### src/rtl/imem_dmem_loader.sv
`default_nettype none
// ============================================================================
// imem_dmem_loader : host writer for I_Mem/D_Mem; holds cpu_rst until RUN.
// Optional checksum: define LOADER_CKSUM_EN.         Revision: 1.0
// ============================================================================
module imem_dmem_loader #(
  parameter int IM_DEPTH = 9,
  parameter int DM_DEPTH = 8,
  parameter int I_WIDTH  = 32,
  parameter int D_WIDTH  = 64
) (
  input  logic                clk,
  input  logic                rst,
  input  logic [1:0]          cmd_i,
  input  logic [IM_DEPTH-1:0] cmd_base_i,
  input  logic [IM_DEPTH-1:0] cmd_len_i,
  input  logic                cmd_valid_i,
  output logic                cmd_ready_o,
  input  logic [I_WIDTH-1:0]  wdata_i,
  input  logic                wvalid_i,
  output logic                wready_o,
  output logic                imem_we_o,
  output logic [IM_DEPTH-1:0] imem_addr_o,
  output logic [I_WIDTH-1:0]  imem_din_o,
  output logic                dmem_we_o,
  output logic [DM_DEPTH-1:0] dmem_addr_o,
  output logic [D_WIDTH-1:0]  dmem_din_o,
  output logic                cpu_rst_o,
  output logic                busy_o,
  output logic                done_o,
  output logic                err_o,
  output logic [I_WIDTH-1:0]  cksum_o
);

  localparam logic [1:0] C_HALT   = 2'd0;
  localparam logic [1:0] C_LOAD_I = 2'd1;
  localparam logic [1:0] C_LOAD_D = 2'd2;
  localparam logic [1:0] C_RUN    = 2'd3;
  localparam logic [IM_DEPTH-1:0] C_ONE = IM_DEPTH'(1);

  typedef enum logic [2:0] {
    S_IDLE    = 3'd0,
    S_LOAD_I  = 3'd1,
    S_LOAD_D_LO = 3'd2,
    S_LOAD_D_HI = 3'd3,
    S_RUN     = 3'd4
  } state_t;

  state_t               state_q, state_d;
  logic [IM_DEPTH-1:0]  ptr_q, ptr_d;
  logic [IM_DEPTH-1:0]  rem_q, rem_d;
  logic [I_WIDTH-1:0]   lo_q, lo_d;
  logic                 imem_we_q, imem_we_d;
  logic [IM_DEPTH-1:0]  imem_addr_q, imem_addr_d;
  logic [I_WIDTH-1:0]   imem_din_q, imem_din_d;
  logic                 dmem_we_q, dmem_we_d;
  logic [DM_DEPTH-1:0]  dmem_addr_q, dmem_addr_d;
  logic [D_WIDTH-1:0]   dmem_din_q, dmem_din_d;
  logic                 cpu_rst_q, cpu_rst_d;
  logic                 done_q, done_d;
  logic                 err_q, err_d;
  logic                 cmd_fire, w_fire;

  assign cmd_ready_o = (state_q == S_IDLE) || (state_q == S_RUN);
  assign wready_o    = (state_q == S_LOAD_I) || (state_q == S_LOAD_D_LO) ||
                       (state_q == S_LOAD_D_HI);
  assign busy_o      = wready_o;
  assign cmd_fire    = cmd_valid_i && cmd_ready_o;
  assign w_fire      = wvalid_i && wready_o;

  always_ff @(posedge clk) begin
    if (rst) begin
      state_q     <= S_IDLE;
      ptr_q       <= '0;
      rem_q       <= '0;
      lo_q        <= '0;
      imem_we_q   <= 1'b0;
      imem_addr_q <= '0;
      imem_din_q  <= '0;
      dmem_we_q   <= 1'b0;
      dmem_addr_q <= '0;
      dmem_din_q  <= '0;
      cpu_rst_q   <= 1'b1;
      done_q      <= 1'b0;
      err_q       <= 1'b0;
    end else begin
      state_q     <= state_d;
      ptr_q       <= ptr_d;
      rem_q       <= rem_d;
      lo_q        <= lo_d;
      imem_we_q   <= imem_we_d;
      imem_addr_q <= imem_addr_d;
      imem_din_q  <= imem_din_d;
      dmem_we_q   <= dmem_we_d;
      dmem_addr_q <= dmem_addr_d;
      dmem_din_q  <= dmem_din_d;
      cpu_rst_q   <= cpu_rst_d;
      done_q      <= done_d;
      err_q       <= err_d;
    end
  end

  always_comb begin
    state_d     = state_q;
    ptr_d       = ptr_q;
    rem_d       = rem_q;
    lo_d        = lo_q;
    imem_we_d   = 1'b0;
    imem_addr_d = imem_addr_q;
    imem_din_d  = imem_din_q;
    dmem_we_d   = 1'b0;
    dmem_addr_d = dmem_addr_q;
    dmem_din_d  = dmem_din_q;
    done_d      = 1'b0;
    err_d       = err_q;

    case (state_q)
      S_IDLE: begin
        if (cmd_fire) begin
          ptr_d = cmd_base_i;
          rem_d = cmd_len_i;
          case (cmd_i)
            C_LOAD_I: begin
              if (cmd_len_i == '0) done_d = 1'b1;
              else                 state_d = S_LOAD_I;
            end
            C_LOAD_D: begin
              if (cmd_len_i == '0) done_d = 1'b1;
              else                 state_d = S_LOAD_D_LO;
            end
            C_RUN:   state_d = S_RUN;
            default: ;
          endcase
        end
      end
      S_LOAD_I: begin
        if (w_fire) begin
          imem_we_d   = 1'b1;
          imem_addr_d = ptr_q;
          imem_din_d  = wdata_i;
          ptr_d       = ptr_q + C_ONE;
          rem_d       = rem_q - C_ONE;
          if (rem_q == C_ONE) begin
            done_d  = 1'b1;
            state_d = S_IDLE;
          end
        end
      end
      S_LOAD_D_LO: begin
        if (w_fire) begin
          lo_d    = wdata_i;
          state_d = S_LOAD_D_HI;
        end
      end
      S_LOAD_D_HI: begin
        if (w_fire) begin
          // Upper ptr bits are ignored so D_Mem addresses wrap at 2^DM_DEPTH.
          dmem_we_d   = 1'b1;
          dmem_addr_d = ptr_q[DM_DEPTH-1:0];
          dmem_din_d  = {wdata_i, lo_q};
          ptr_d       = ptr_q + C_ONE;
          rem_d       = rem_q - C_ONE;
          if (rem_q == C_ONE) begin
            done_d  = 1'b1;
            state_d = S_IDLE;
          end else begin
            state_d = S_LOAD_D_LO;
          end
        end
      end
      S_RUN: begin
        if (cmd_fire) begin
          if (cmd_i == C_HALT) state_d = S_IDLE;
          else                 err_d   = 1'b1;
        end
      end
      default: state_d = S_IDLE;
    endcase

    cpu_rst_d = (state_d != S_RUN);
  end

  assign imem_we_o   = imem_we_q;
  assign imem_addr_o = imem_addr_q;
  assign imem_din_o  = imem_din_q;
  assign dmem_we_o   = dmem_we_q;
  assign dmem_addr_o = dmem_addr_q;
  assign dmem_din_o  = dmem_din_q;
  assign cpu_rst_o   = cpu_rst_q;
  assign done_o      = done_q;
  assign err_o       = err_q;

`ifdef LOADER_CKSUM_EN
  logic [I_WIDTH-1:0] cksum_q, cksum_d;

  always_comb begin
    cksum_d = cksum_q;
    if (cmd_fire)    cksum_d = '0;
    else if (w_fire) cksum_d = cksum_q ^ wdata_i;
  end

  always_ff @(posedge clk) begin
    if (rst) cksum_q <= '0;
    else     cksum_q <= cksum_d;
  end

  assign cksum_o = cksum_q;
`else
  assign cksum_o = '0;
`endif

endmodule
`default_nettype wire

### config.mk
export PLATFORM = asap7
export DESIGN_NAME = imem_dmem_loader
export DESIGN_NICKNAME = d
export VERILOG_FILES = /design/src/rtl/imem_dmem_loader.sv
export SDC_FILE = /design/constraint.sdc
export NUM_CORES = 1
export LEC_CHECK = 0
export BUFFER_PORTS_ARGS = -buffer_cell BUFx2_ASAP7_75t_R
export CELL_PAD_IN_SITES_DETAIL_PLACEMENT = 1
export CELL_PAD_IN_SITES_GLOBAL_PLACEMENT = 2
export CORE_UTILIZATION = 31
export CORNER = WC
export CTS_CLUSTER_DIAMETER = 30
export CTS_CLUSTER_SIZE = 10
export DETAILED_ROUTE_END_ITERATION = 10
export PLACE_DENSITY_LB_ADDON = 0.1
export SYNTH_ARGS = -nofsm -noshare
export SYNTH_HDL_FRONTEND = slang
export SYNTH_SLANG_ARGS = --single-unit
### constraint.sdc
# times in ps, capacitances in fF
create_clock -name clk -period 390 [get_ports clk]
set_input_delay 39 -clock clk [delete_from_list [all_inputs] [get_ports clk]]
set_output_delay 39 -clock clk [all_outputs]
set_load 0.5 [all_outputs]
# After elaboration in Yosys (flattened, before gate mapping)
# Cells that the tools add are included.
[totals] latch_bits=0 ff_bits=171 output_inout_bits=153 mem_bits_rw=0 romBits=0 input_bits=56 mem_count=0
[op_classes] n_mux=25 addsub=2 eq_ne=11 mul=0 n_div=0 shifts=0 order_cmp=0 n_reduce_logical=18 bitwise=3
[ops] operator="$mux W9" n=4
[ops] operator="$pmux W9 S2" n=2
[ops] operator="$mux W3" n=9
[ops] operator="$pmux W3 S5" n=1
[ops] operator="$add A9 B1 Y9 const B" n=1
[ops] operator="$eq A9 B1 Y1 const B" n=1
[ops] operator="$logic_not A9 Y1" n=1
[ops] operator="$pmux W3 S3" n=1
[ops] operator="$sub A9 B1 Y9 const B" n=1
[ops] operator="$reduce_or A2 Y1" n=4
[ops] operator="$eq A3 B2 Y1 const B" n=2
[ops] operator="$mux W1" n=6
[ops] operator="$reduce_and A2 Y1" n=3
[ops] operator="$reduce_and A3 Y1" n=2
[ops] operator="$eq A2 B2 Y1 const B" n=2
[ops] operator="$eq A3 B1 Y1 const B" n=1
[ops] operator="$eq A3 B3 Y1 const B" n=1
[ops] operator="$logic_not A3 Y1" n=1
[ops] operator="$logic_or A1 B1 Y1" n=3
[ops] operator="$ne A3 B3 Y1 const B" n=1
[ops] operator="$not A1 Y1" n=3
[ops] operator="$eq A2 B1 Y1 const B" n=1
[ops] operator="$logic_and A1 B1 Y1" n=2
[ops] operator="$logic_not A2 Y1" n=1
[ops] operator="5 further kinds" n=5

# Longest topological paths before layout
# Gate-level depths: netlist of the first run.
[logic_depth] word_depth=7 depth_mapped=8

# Worst setup path before layout of the first run
# Ideal clock, no wire load.
[synth_timing] kind="reg-to-reg" start="reg state_q[2]" end="reg dmem_addr_q[0] (netlist: dmem_addr_o[0])" n_path_buf=3 path_slack_ps=-27.7 synth_period_minus_slack_ps=417.7 required_time_ps=362.7 t_arrival_ps=390.4 path_stages_with_launch=8 cell_sequence="DFFHQNx1 -> INVx2 -> OR4x1 -> BUFx3 -> BUFx6f -> NAND2x1 -> OA211x2 -> BUFx3"
[synth_via] elab_chain_len=5 word_cells_on_any_way=7 classes_between="eq/ne: 3; reduce/logical: 4"
[synth_rtl] item="start: declaration" line="49" rtl="state_t state_q, state_d;"
[synth_rtl] item="start signal: assignment" line="87" rtl="state_q <= state_d;"
[synth_rtl] item="$eq A3 B1 Y1 or $eq A3 B2 Y1 (tied branches)" line="65" rtl="assign wready_o = (state_q == S_LOAD_I) || (state_q == S_LOAD_D_LO) ||"
[synth_rtl] item="$logic_or A1 B1 Y1 (2 in series)" line="65"
[synth_rtl] item="$logic_and A1 B1 Y1" line="69" rtl="assign w_fire = wvalid_i && wready_o;"
[synth_rtl] item="$reduce_and A2 Y1 (no source line) (*)"
[synth_rtl] item="end signal: assignment" line="95" rtl="dmem_addr_q <= dmem_addr_d;"
[synth_rtl] item="end: declaration" line="57" rtl="logic [DM_DEPTH-1:0] dmem_addr_q, dmem_addr_d;"
# Every way passes the cells marked *; elsewhere a longest branch is shown, timed or not.
# A chain may end at the register's enable or synchronous reset.

# Final worst setup path of the first run
[layout_timing] start="reg state_q[0]" end="reg dmem_din_q[53] (netlist: dmem_din_o[53])"
[layout_via] elab_chain_len=5 word_cells_on_any_way=7 classes_between="eq/ne: 3; reduce/logical: 4"
[layout_rtl] item="$eq A3 B1 Y1 or $eq A3 B2 Y1 (tied branches)" line="65"
[layout_rtl] item="$logic_or A1 B1 Y1 (2 in series)" line="65"
[layout_rtl] item="$logic_and A1 B1 Y1" line="69"
[layout_rtl] item="$reduce_and A2 Y1 (no source line) (*)"
[layout_rtl] item="end signal: assignment" line="96" rtl="dmem_din_q <= dmem_din_d;"
[layout_rtl] item="end: declaration" line="58" rtl="logic [D_WIDTH-1:0] dmem_din_q, dmem_din_d;"
# Marked as above.

==> results of run 1 <==
==> per-layer routing <==
layer  global-route usage  vias up
M1                      -     3412
M2                 0.1697     4518
M6                      0        0
M7                      0        -
M5                0.02331        0
M3                 0.1316      348
M4                0.02267      135
==> kinds of logic (layout without fill, tap and decap cells) <==
group           after synthesis  after routing  share of synthesized area
other cells                   1             32                  0.0003597
compound gates              206            206                     0.1953
simple gates                220            220                     0.1645
xor+xnor                      1              1                   0.001319
flops                       171            171                     0.4100
buf+inv                     422            576                     0.2285
==> flip-flops by register name, summed over array words and instances, names as in the netlist <==
register     cells
imem_addr_o      9
rem_q            9
dmem_addr_o      8
dmem_din_o      64
err_o            1
lo_q            32
imem_din_o      32
ptr_q            9
imem_we_o        1
cpu_rst_o        1
state_q          3
done_o           1
dmem_we_o        1
==> final timing paths <==
kind	startpoint	endpoint	slack [ps]	depth (start not counted)
worst max register to register	state_q[0]	dmem_din_o[53]	-15	7
worst min-delay path	cmd_len_i[5]	rem_q[5]	9	5
worst min register to register	err_o	err_o	102	2
worst max-delay path	state_q[0]	dmem_din_o[53]	-15	7
==> power by group through the flow <==
stage | registers [mW] | clock network, mW | logic (mW)
global route | 0.452 | 0.432 | 0.184
global placement | 0.466 | 0 | 0.145
floorplan | 0.466 | 0 | 0.123
detailed placement | 0.466 | 0 | 0.144
CTS | 0.451 | 0.420 | 0.159
finish | 0.451 | 0.412 | 0.173
==> Yosys cell counts (all sizes together), types with 2 or more instances <==
library cell  instances
BUF                 247
INV                 175
DFFHQN              171
OA211               150
NAND2               125
OR2                  34
AND2                 14
AND3                 14
AO32                 13
OA21                 13
AO21                 12
OR4                   9
NOR2                  8
OAI21                 8
AND5                  5
AOI21                 5
AND4                  4
OR3                   4
AOI211                2
NAND3                 2
==> worst max-delay path: stages (launching register included) <==
cell and delay [ps]:
DFFHQNx1_ASAP7_75t_R 81, BUFx6f_ASAP7_75t_R 36, BUFx12f_ASAP7_75t_R 27, OR4x1_ASAP7_75t_R 66, BUFx6f_ASAP7_75t_R 45, BUFx6f_ASAP7_75t_R 43, OR2x2_ASAP7_75t_R 39, OA211x2_ASAP7_75t_R 52
==> layout make-up <==
type                            count  area (µm²)  area share
Inverter                          175       7.771     0.05262
Multi-Input combinational cell    427       46.51      0.3149
Tie cell                           32       1.400    0.009478
Timing Repair Buffer              369       31.59      0.2139
Sequential cell                   171       49.86      0.3376
Tap cell                          146       4.257     0.02883
Clock buffer                       24       5.555     0.03761
Clock inverter                      8      0.7290    0.004936
==> repair_timing <==
| item | 4_1_cts | 5_1_grt |
|---|---|---|
| hold buffers | 100 | 2 |
| endpoints found under the hold margin | 116 | 2 |
| setup buffers | 4 | 22 |
| cloned | 0 | 9 |
| gates resized for setup | 4 | 70 |
| pin swaps | 1 | 8 |
| endpoints found under the setup margin | 6 | 144 |
==> parameters.txt, run 1 <==
Parameter                              Value

Clock tree
  H-tree levels    4
  Clock insertion delay at the later pin of the skew report    128 ps
  Clock Sink Count    171
  Clock tree buffer depth    2
  Root buffer cell    BUFx4_ASAP7_75t_R
  Total CTS buffers    17
  Reg clk slew, reported paths    26 ps
  TritonCTS clock tree    done

Power
  Switch share    0.2477
  Worst IR drop on VDD    2.827 mV
  Cell internal pwr    777.1 µW
  Total power draw    1.036 mW
  P per Cell Area    7015 nW/µm²
  Clock network fraction of total power    0.397
  Power share of the sequential group    0.435
  Relative contribution of combinational cells to total power    0.167
  Switch Pwr    256.7 µW
  Standby leakage power    2237 nW

STA
  Final worst-path cycle share    1.038
  Max-slew violation total from the final report    0
  Number of hold violations in the final report    0
  Final setup violation count    76
  Final-layout setup total negative slack    -604.5 ps
  Minimum clock period after layout    404.8 ps
  Normalized max-slew margin    0.5785
  Final worst setup slack    -14.85 ps
  Post-route worst hold slack    8.912 ps
  Worst clock skew    8.073 ps
  Worst-margin pin slew    134.9 ps
  Setup repair after global routing missed its margin    true
  Fmax    2.470 GHz

Drt
  Number of remaining DRC errors    0
  Number of routed nets with antenna violations    0
  Highest layer used for signal routing    M5
  Number of vias in the routed layout    8413
  M3 wirelength from detailed routing    1.346 mm
  Routed wire per std cell    2.169 µm
  Length of routed wiring on M2    1.332 mm
  Vias/cell    6.223
  Final Routed Wirelength    2.933 mm
  Wire length on M4    151 µm
  Pre-Repair DR Iteration Count    4
  1st-iter DRT viols    154

Finish
  Cell area after layout    147.7 µm²
  Share of post-route cells with drive strength above 1    0.5522
  # fillers    2393
  Final cell utilization of the core    0.3791
  Commonest non-fill, non-tap cell in the layout    BUFx2_ASAP7_75t_R
  Area growth from synthesis to layout    21.44%
  Number of nets in the layout    1249
  Number of inserted diodes    0
  Highest-count cells in the layout ignoring fill and taps    BUFx2_ASAP7_75t_R (306), DFFHQNx1_ASAP7_75t_R (171), INVx1_ASAP7_75t_R (170)
  Number of standard cells in the final layout excluding fillers    1352

Logic synthesis
  Sequential-to-total area share from yosys stat    0.4100
  Number of register bits inferred by synthesis    171
  Most used flip-flop cell after synthesis    DFFHQNx1_ASAP7_75t_R
  Top area cells in the synthesized netlist    DFFHQNx1_ASAP7_75t_R (41%), OA211x2_ASAP7_75t_R (14%), BUFx2_ASAP7_75t_R (9.2%)
  Fraction of post-synthesis cell area in the top cell type by area    0.4100
  Post-Synthesis Cell Area    121.6 µm²
  Synthesized netlist cell count    1021
  Number of distinct library cell variants in the gate-level netlist after synthesis    35
  Synthesis Warnings    1
  Post-synthesis area per instance    0.1191 µm²
  Most area-hungry cell type in the Yosys netlist    DFFHQNx1_ASAP7_75t_R
  Fraction of registers with async set/reset    0

Worst setup path
  Sort of element at the end of the critical path    flop
  Highest net fanout along the worst path    14
  Arrival @ worst endpoint    524 ps
  Critical Path Start Type    flop
  Required time of the worst setup path    509 ps
  Type of the worst setup path    flop to flop

Placed design
  Input/output buffers    176
  Placed standard-cell area    128.2 µm²
  DP Wirelength    1.981 mm
  Placed Instances    1183
  Worst-case setup slack after placement    6.923 ps
  Final weighted congestion of routability-driven global placement    0.5255

Run
  Number of maximum-capacitance constraint violations    0

Global routing
  Global-route wire length before repair    4.277 mm
  Total routing resource utilization after global routing    0.07077
  Largest net degree at the start of global routing    67
  Vias in the first global route    8011
  Remaining global-route overflow    0

Floorplanning
  Die Area    475.5 µm²
  # IOs    209
  Count of standard-cell rows    73
  Height of the chip    21.81 µm
  Chip width    21.81 µm
  Effective utilization at floorplan    0.3122
  Area of the core    389.5 µm²

Min path
  Hold crit path type    primary input to flop

Outcome
  Status    finished with violations
  Failing checks    setup timing
No activity file was read; power rests on OpenSTA's default activity.
==> run 2: changes to the inputs <==
- BUFFER_PORTS_ARGS: -buffer_cell BUFx2_ASAP7_75t_R -> not set
- CORE_MARGIN: not set -> 2
- CORE_UTILIZATION: 31 -> 36
- CTS_BUF_LIST: not set -> BUFx4_ASAP7_75t_R BUFx8_ASAP7_75t_R
- DONT_BUFFER_PORTS: not set -> 1
==> parameters.txt, run 2 (synthesis gave the netlist of run 1 again) <==
Parameter                              Value

Outcome
  Status    finished with violations
  Failing checks    setup timing

Placed design
  Placed standard-cell area    114.4 µm²
  Input/output buffers    0
  Placed Instances    991
  DP Wirelength    2.123 mm
  Final weighted congestion of routability-driven global placement    0.5585

Global routing
  Vias in the first global route    7666
  M3 Resource Use GR    0.1357
  Global-route wire length before repair    4.411 mm
  GR Util M4    0.03473
  Remaining global-route overflow    0
  GRT busiest layer    M2
  Total routing resource utilization after global routing    0.06951
  Grt M2 use    0.1441
  Largest net degree at the start of global routing    72

STA
  Fmax    2.558 GHz
  Normalized max-slew margin    0.5667
  Minimum clock period after layout    390.9 ps
  Post-route worst hold slack    8.929 ps
  Number of hold violations in the final report    0
  Worst-margin pin slew    138.7 ps
  Final setup violation count    2
  Worst clock skew    8.158 ps
  Final worst-path cycle share    1.002
  Setup repair after global routing missed its margin    true
  Max-slew violation total from the final report    0
  Final worst setup slack    -0.9067 ps

Drt
  Pre-Repair DR Iteration Count    4
  Vias/cell    6.669
  Number of routed nets with antenna violations    0
  Final Routed Wirelength    3.043 mm
  Number of remaining DRC errors    0
  1st-iter DRT viols    188
  Routed wire per std cell    2.559 µm
  Number of vias in the routed layout    7930

Power
  Worst IR drop on VDD    2.220 mV
  Total power draw    881.0 µW
  P per Cell Area    6661 nW/µm²
  Standby leakage power    1831 nW

Floorplanning
  Area of the core    331.2 µm²
  # IOs    209
  Effective utilization at floorplan    0.3672
  Chip width    22.38 µm
  Die Area    500.8 µm²
  Height of the chip    22.38 µm
  Count of standard-cell rows    67

Finish
  Highest-count cells in the layout ignoring fill and taps    BUFx2_ASAP7_75t_R (174), INVx1_ASAP7_75t_R (170), DFFHQNx1_ASAP7_75t_R (170)
  Cell area after layout    132.3 µm²
  Area growth from synthesis to layout    8.764%
  Number of standard cells in the final layout excluding fillers    1189
  # fillers    2053
  Multi-input combinational cell area    46.15 µm²
  Largest register FFs    64
  Number of inserted diodes    0
  Sequential Area    49.88 µm²
  Number of nets in the layout    1099
  Commonest non-fill, non-tap cell in the layout    BUFx2_ASAP7_75t_R
  Share of post-route cells with drive strength above 1    0.4834

Worst setup path
  Sort of element at the end of the critical path    flop
  Arrival @ worst endpoint    501 ps
  Startpoint of the most critical setup path    state_q[2]
  Worst flop-to-flop path startpoint    state_q[2]
  Critical Path Start Type    flop
  Required time of the worst setup path    500 ps
  Type of the worst setup path    flop to flop
  Highest net fanout along the worst path    19

Clock tree
  Clock Sink Count    171
  TritonCTS clock tree    done
  Reg clk slew, reported paths    27 ps
  Clock tree buffer depth    2
  Clock insertion delay at the later pin of the skew report    119 ps
  H-tree levels    4
  Root buffer cell    BUFx4_ASAP7_75t_R
  Total CTS buffers    17

Run
  Number of maximum-capacitance constraint violations    0

Min path
  Startpoint of the lowest-slack hold path    cmd_i[0]
  Hold crit path type    primary input to flop
==> run 2: layout make-up <==
cell class | count | area share
Tie cell | 32 | 0.01058
Sequential cell | 171 | 0.3771
Inverter | 175 | 0.05886
Timing Repair Buffer | 219 | 0.1452
Tap cell | 134 | 0.02954
Multi-Input combinational cell | 427 | 0.3489
Clock buffer | 18 | 0.02271
Clock inverter | 13 | 0.007165
==> run 2: repair_timing <==
action,CTS,global route
cloned,0,4
pin swaps,1,3
resized for setup,6,34
hold buffers,151,3
setup buffers,1,8
endpoints found under the setup margin,13,98
hold endpoints to repair,138,3
==> run 2: metrics by stage <==
step,TNS (ps),setup slack [ps],util
after floorplan,-1536,-20.04,-
final,-1.811,-0.9067,0.3994
after CTS,-2.910,-0.9331,0.3917
after detailed placement,0,1.707,0.3456
after global routing,-300.8,-9.850,0.3994
after global placement,0,5.890,0.3456
==> run 2: final timing paths <==
| kind | end | slack (ps) | cells past startpoint |
|---|---|---|---|
| worst max-delay path | dmem_din_o[62] | -0.9 | 7 |
| worst min-delay path | done_o | 9 | 4 |
| worst max register to register | dmem_din_o[62] | -0.9 | 7 |
| worst min register to register | rem_q[6] | 107 | 2 |
==> run 2: report_power, final <==
group / switching [mW] / internal [mW] / leakage, nW
logic: 0.0736 / 0.0795 / 1320
clock network: 0.150 / 0.126 / 69.9
registers: 0.0134 / 0.437 / 439
==> run 2: critical path, cell delays in order (launching register included) <==
cell and delay [ps]:
DFFHQNx1_ASAP7_75t_R 86, BUFx3_ASAP7_75t_R 38, INVx3_ASAP7_75t_R 15, OR4x1_ASAP7_75t_R 58, BUFx10_ASAP7_75t_R 50, BUFx12f_ASAP7_75t_R 39
OR2x2_ASAP7_75t_R 38, OA211x2_ASAP7_75t_R 52
==> run 2: layer usage <==
| metal | vias to the layer above | wire, µm |
|---|---|---|
| M1 | 3111 | - |
| M2 | 4303 | 1202 |
| M3 | 377 | 1417 |
| M4 | 137 | 282 |
| M5 | 2 | 139 |
| M6 | 0 | 0 |
| M7 | - | 0 |
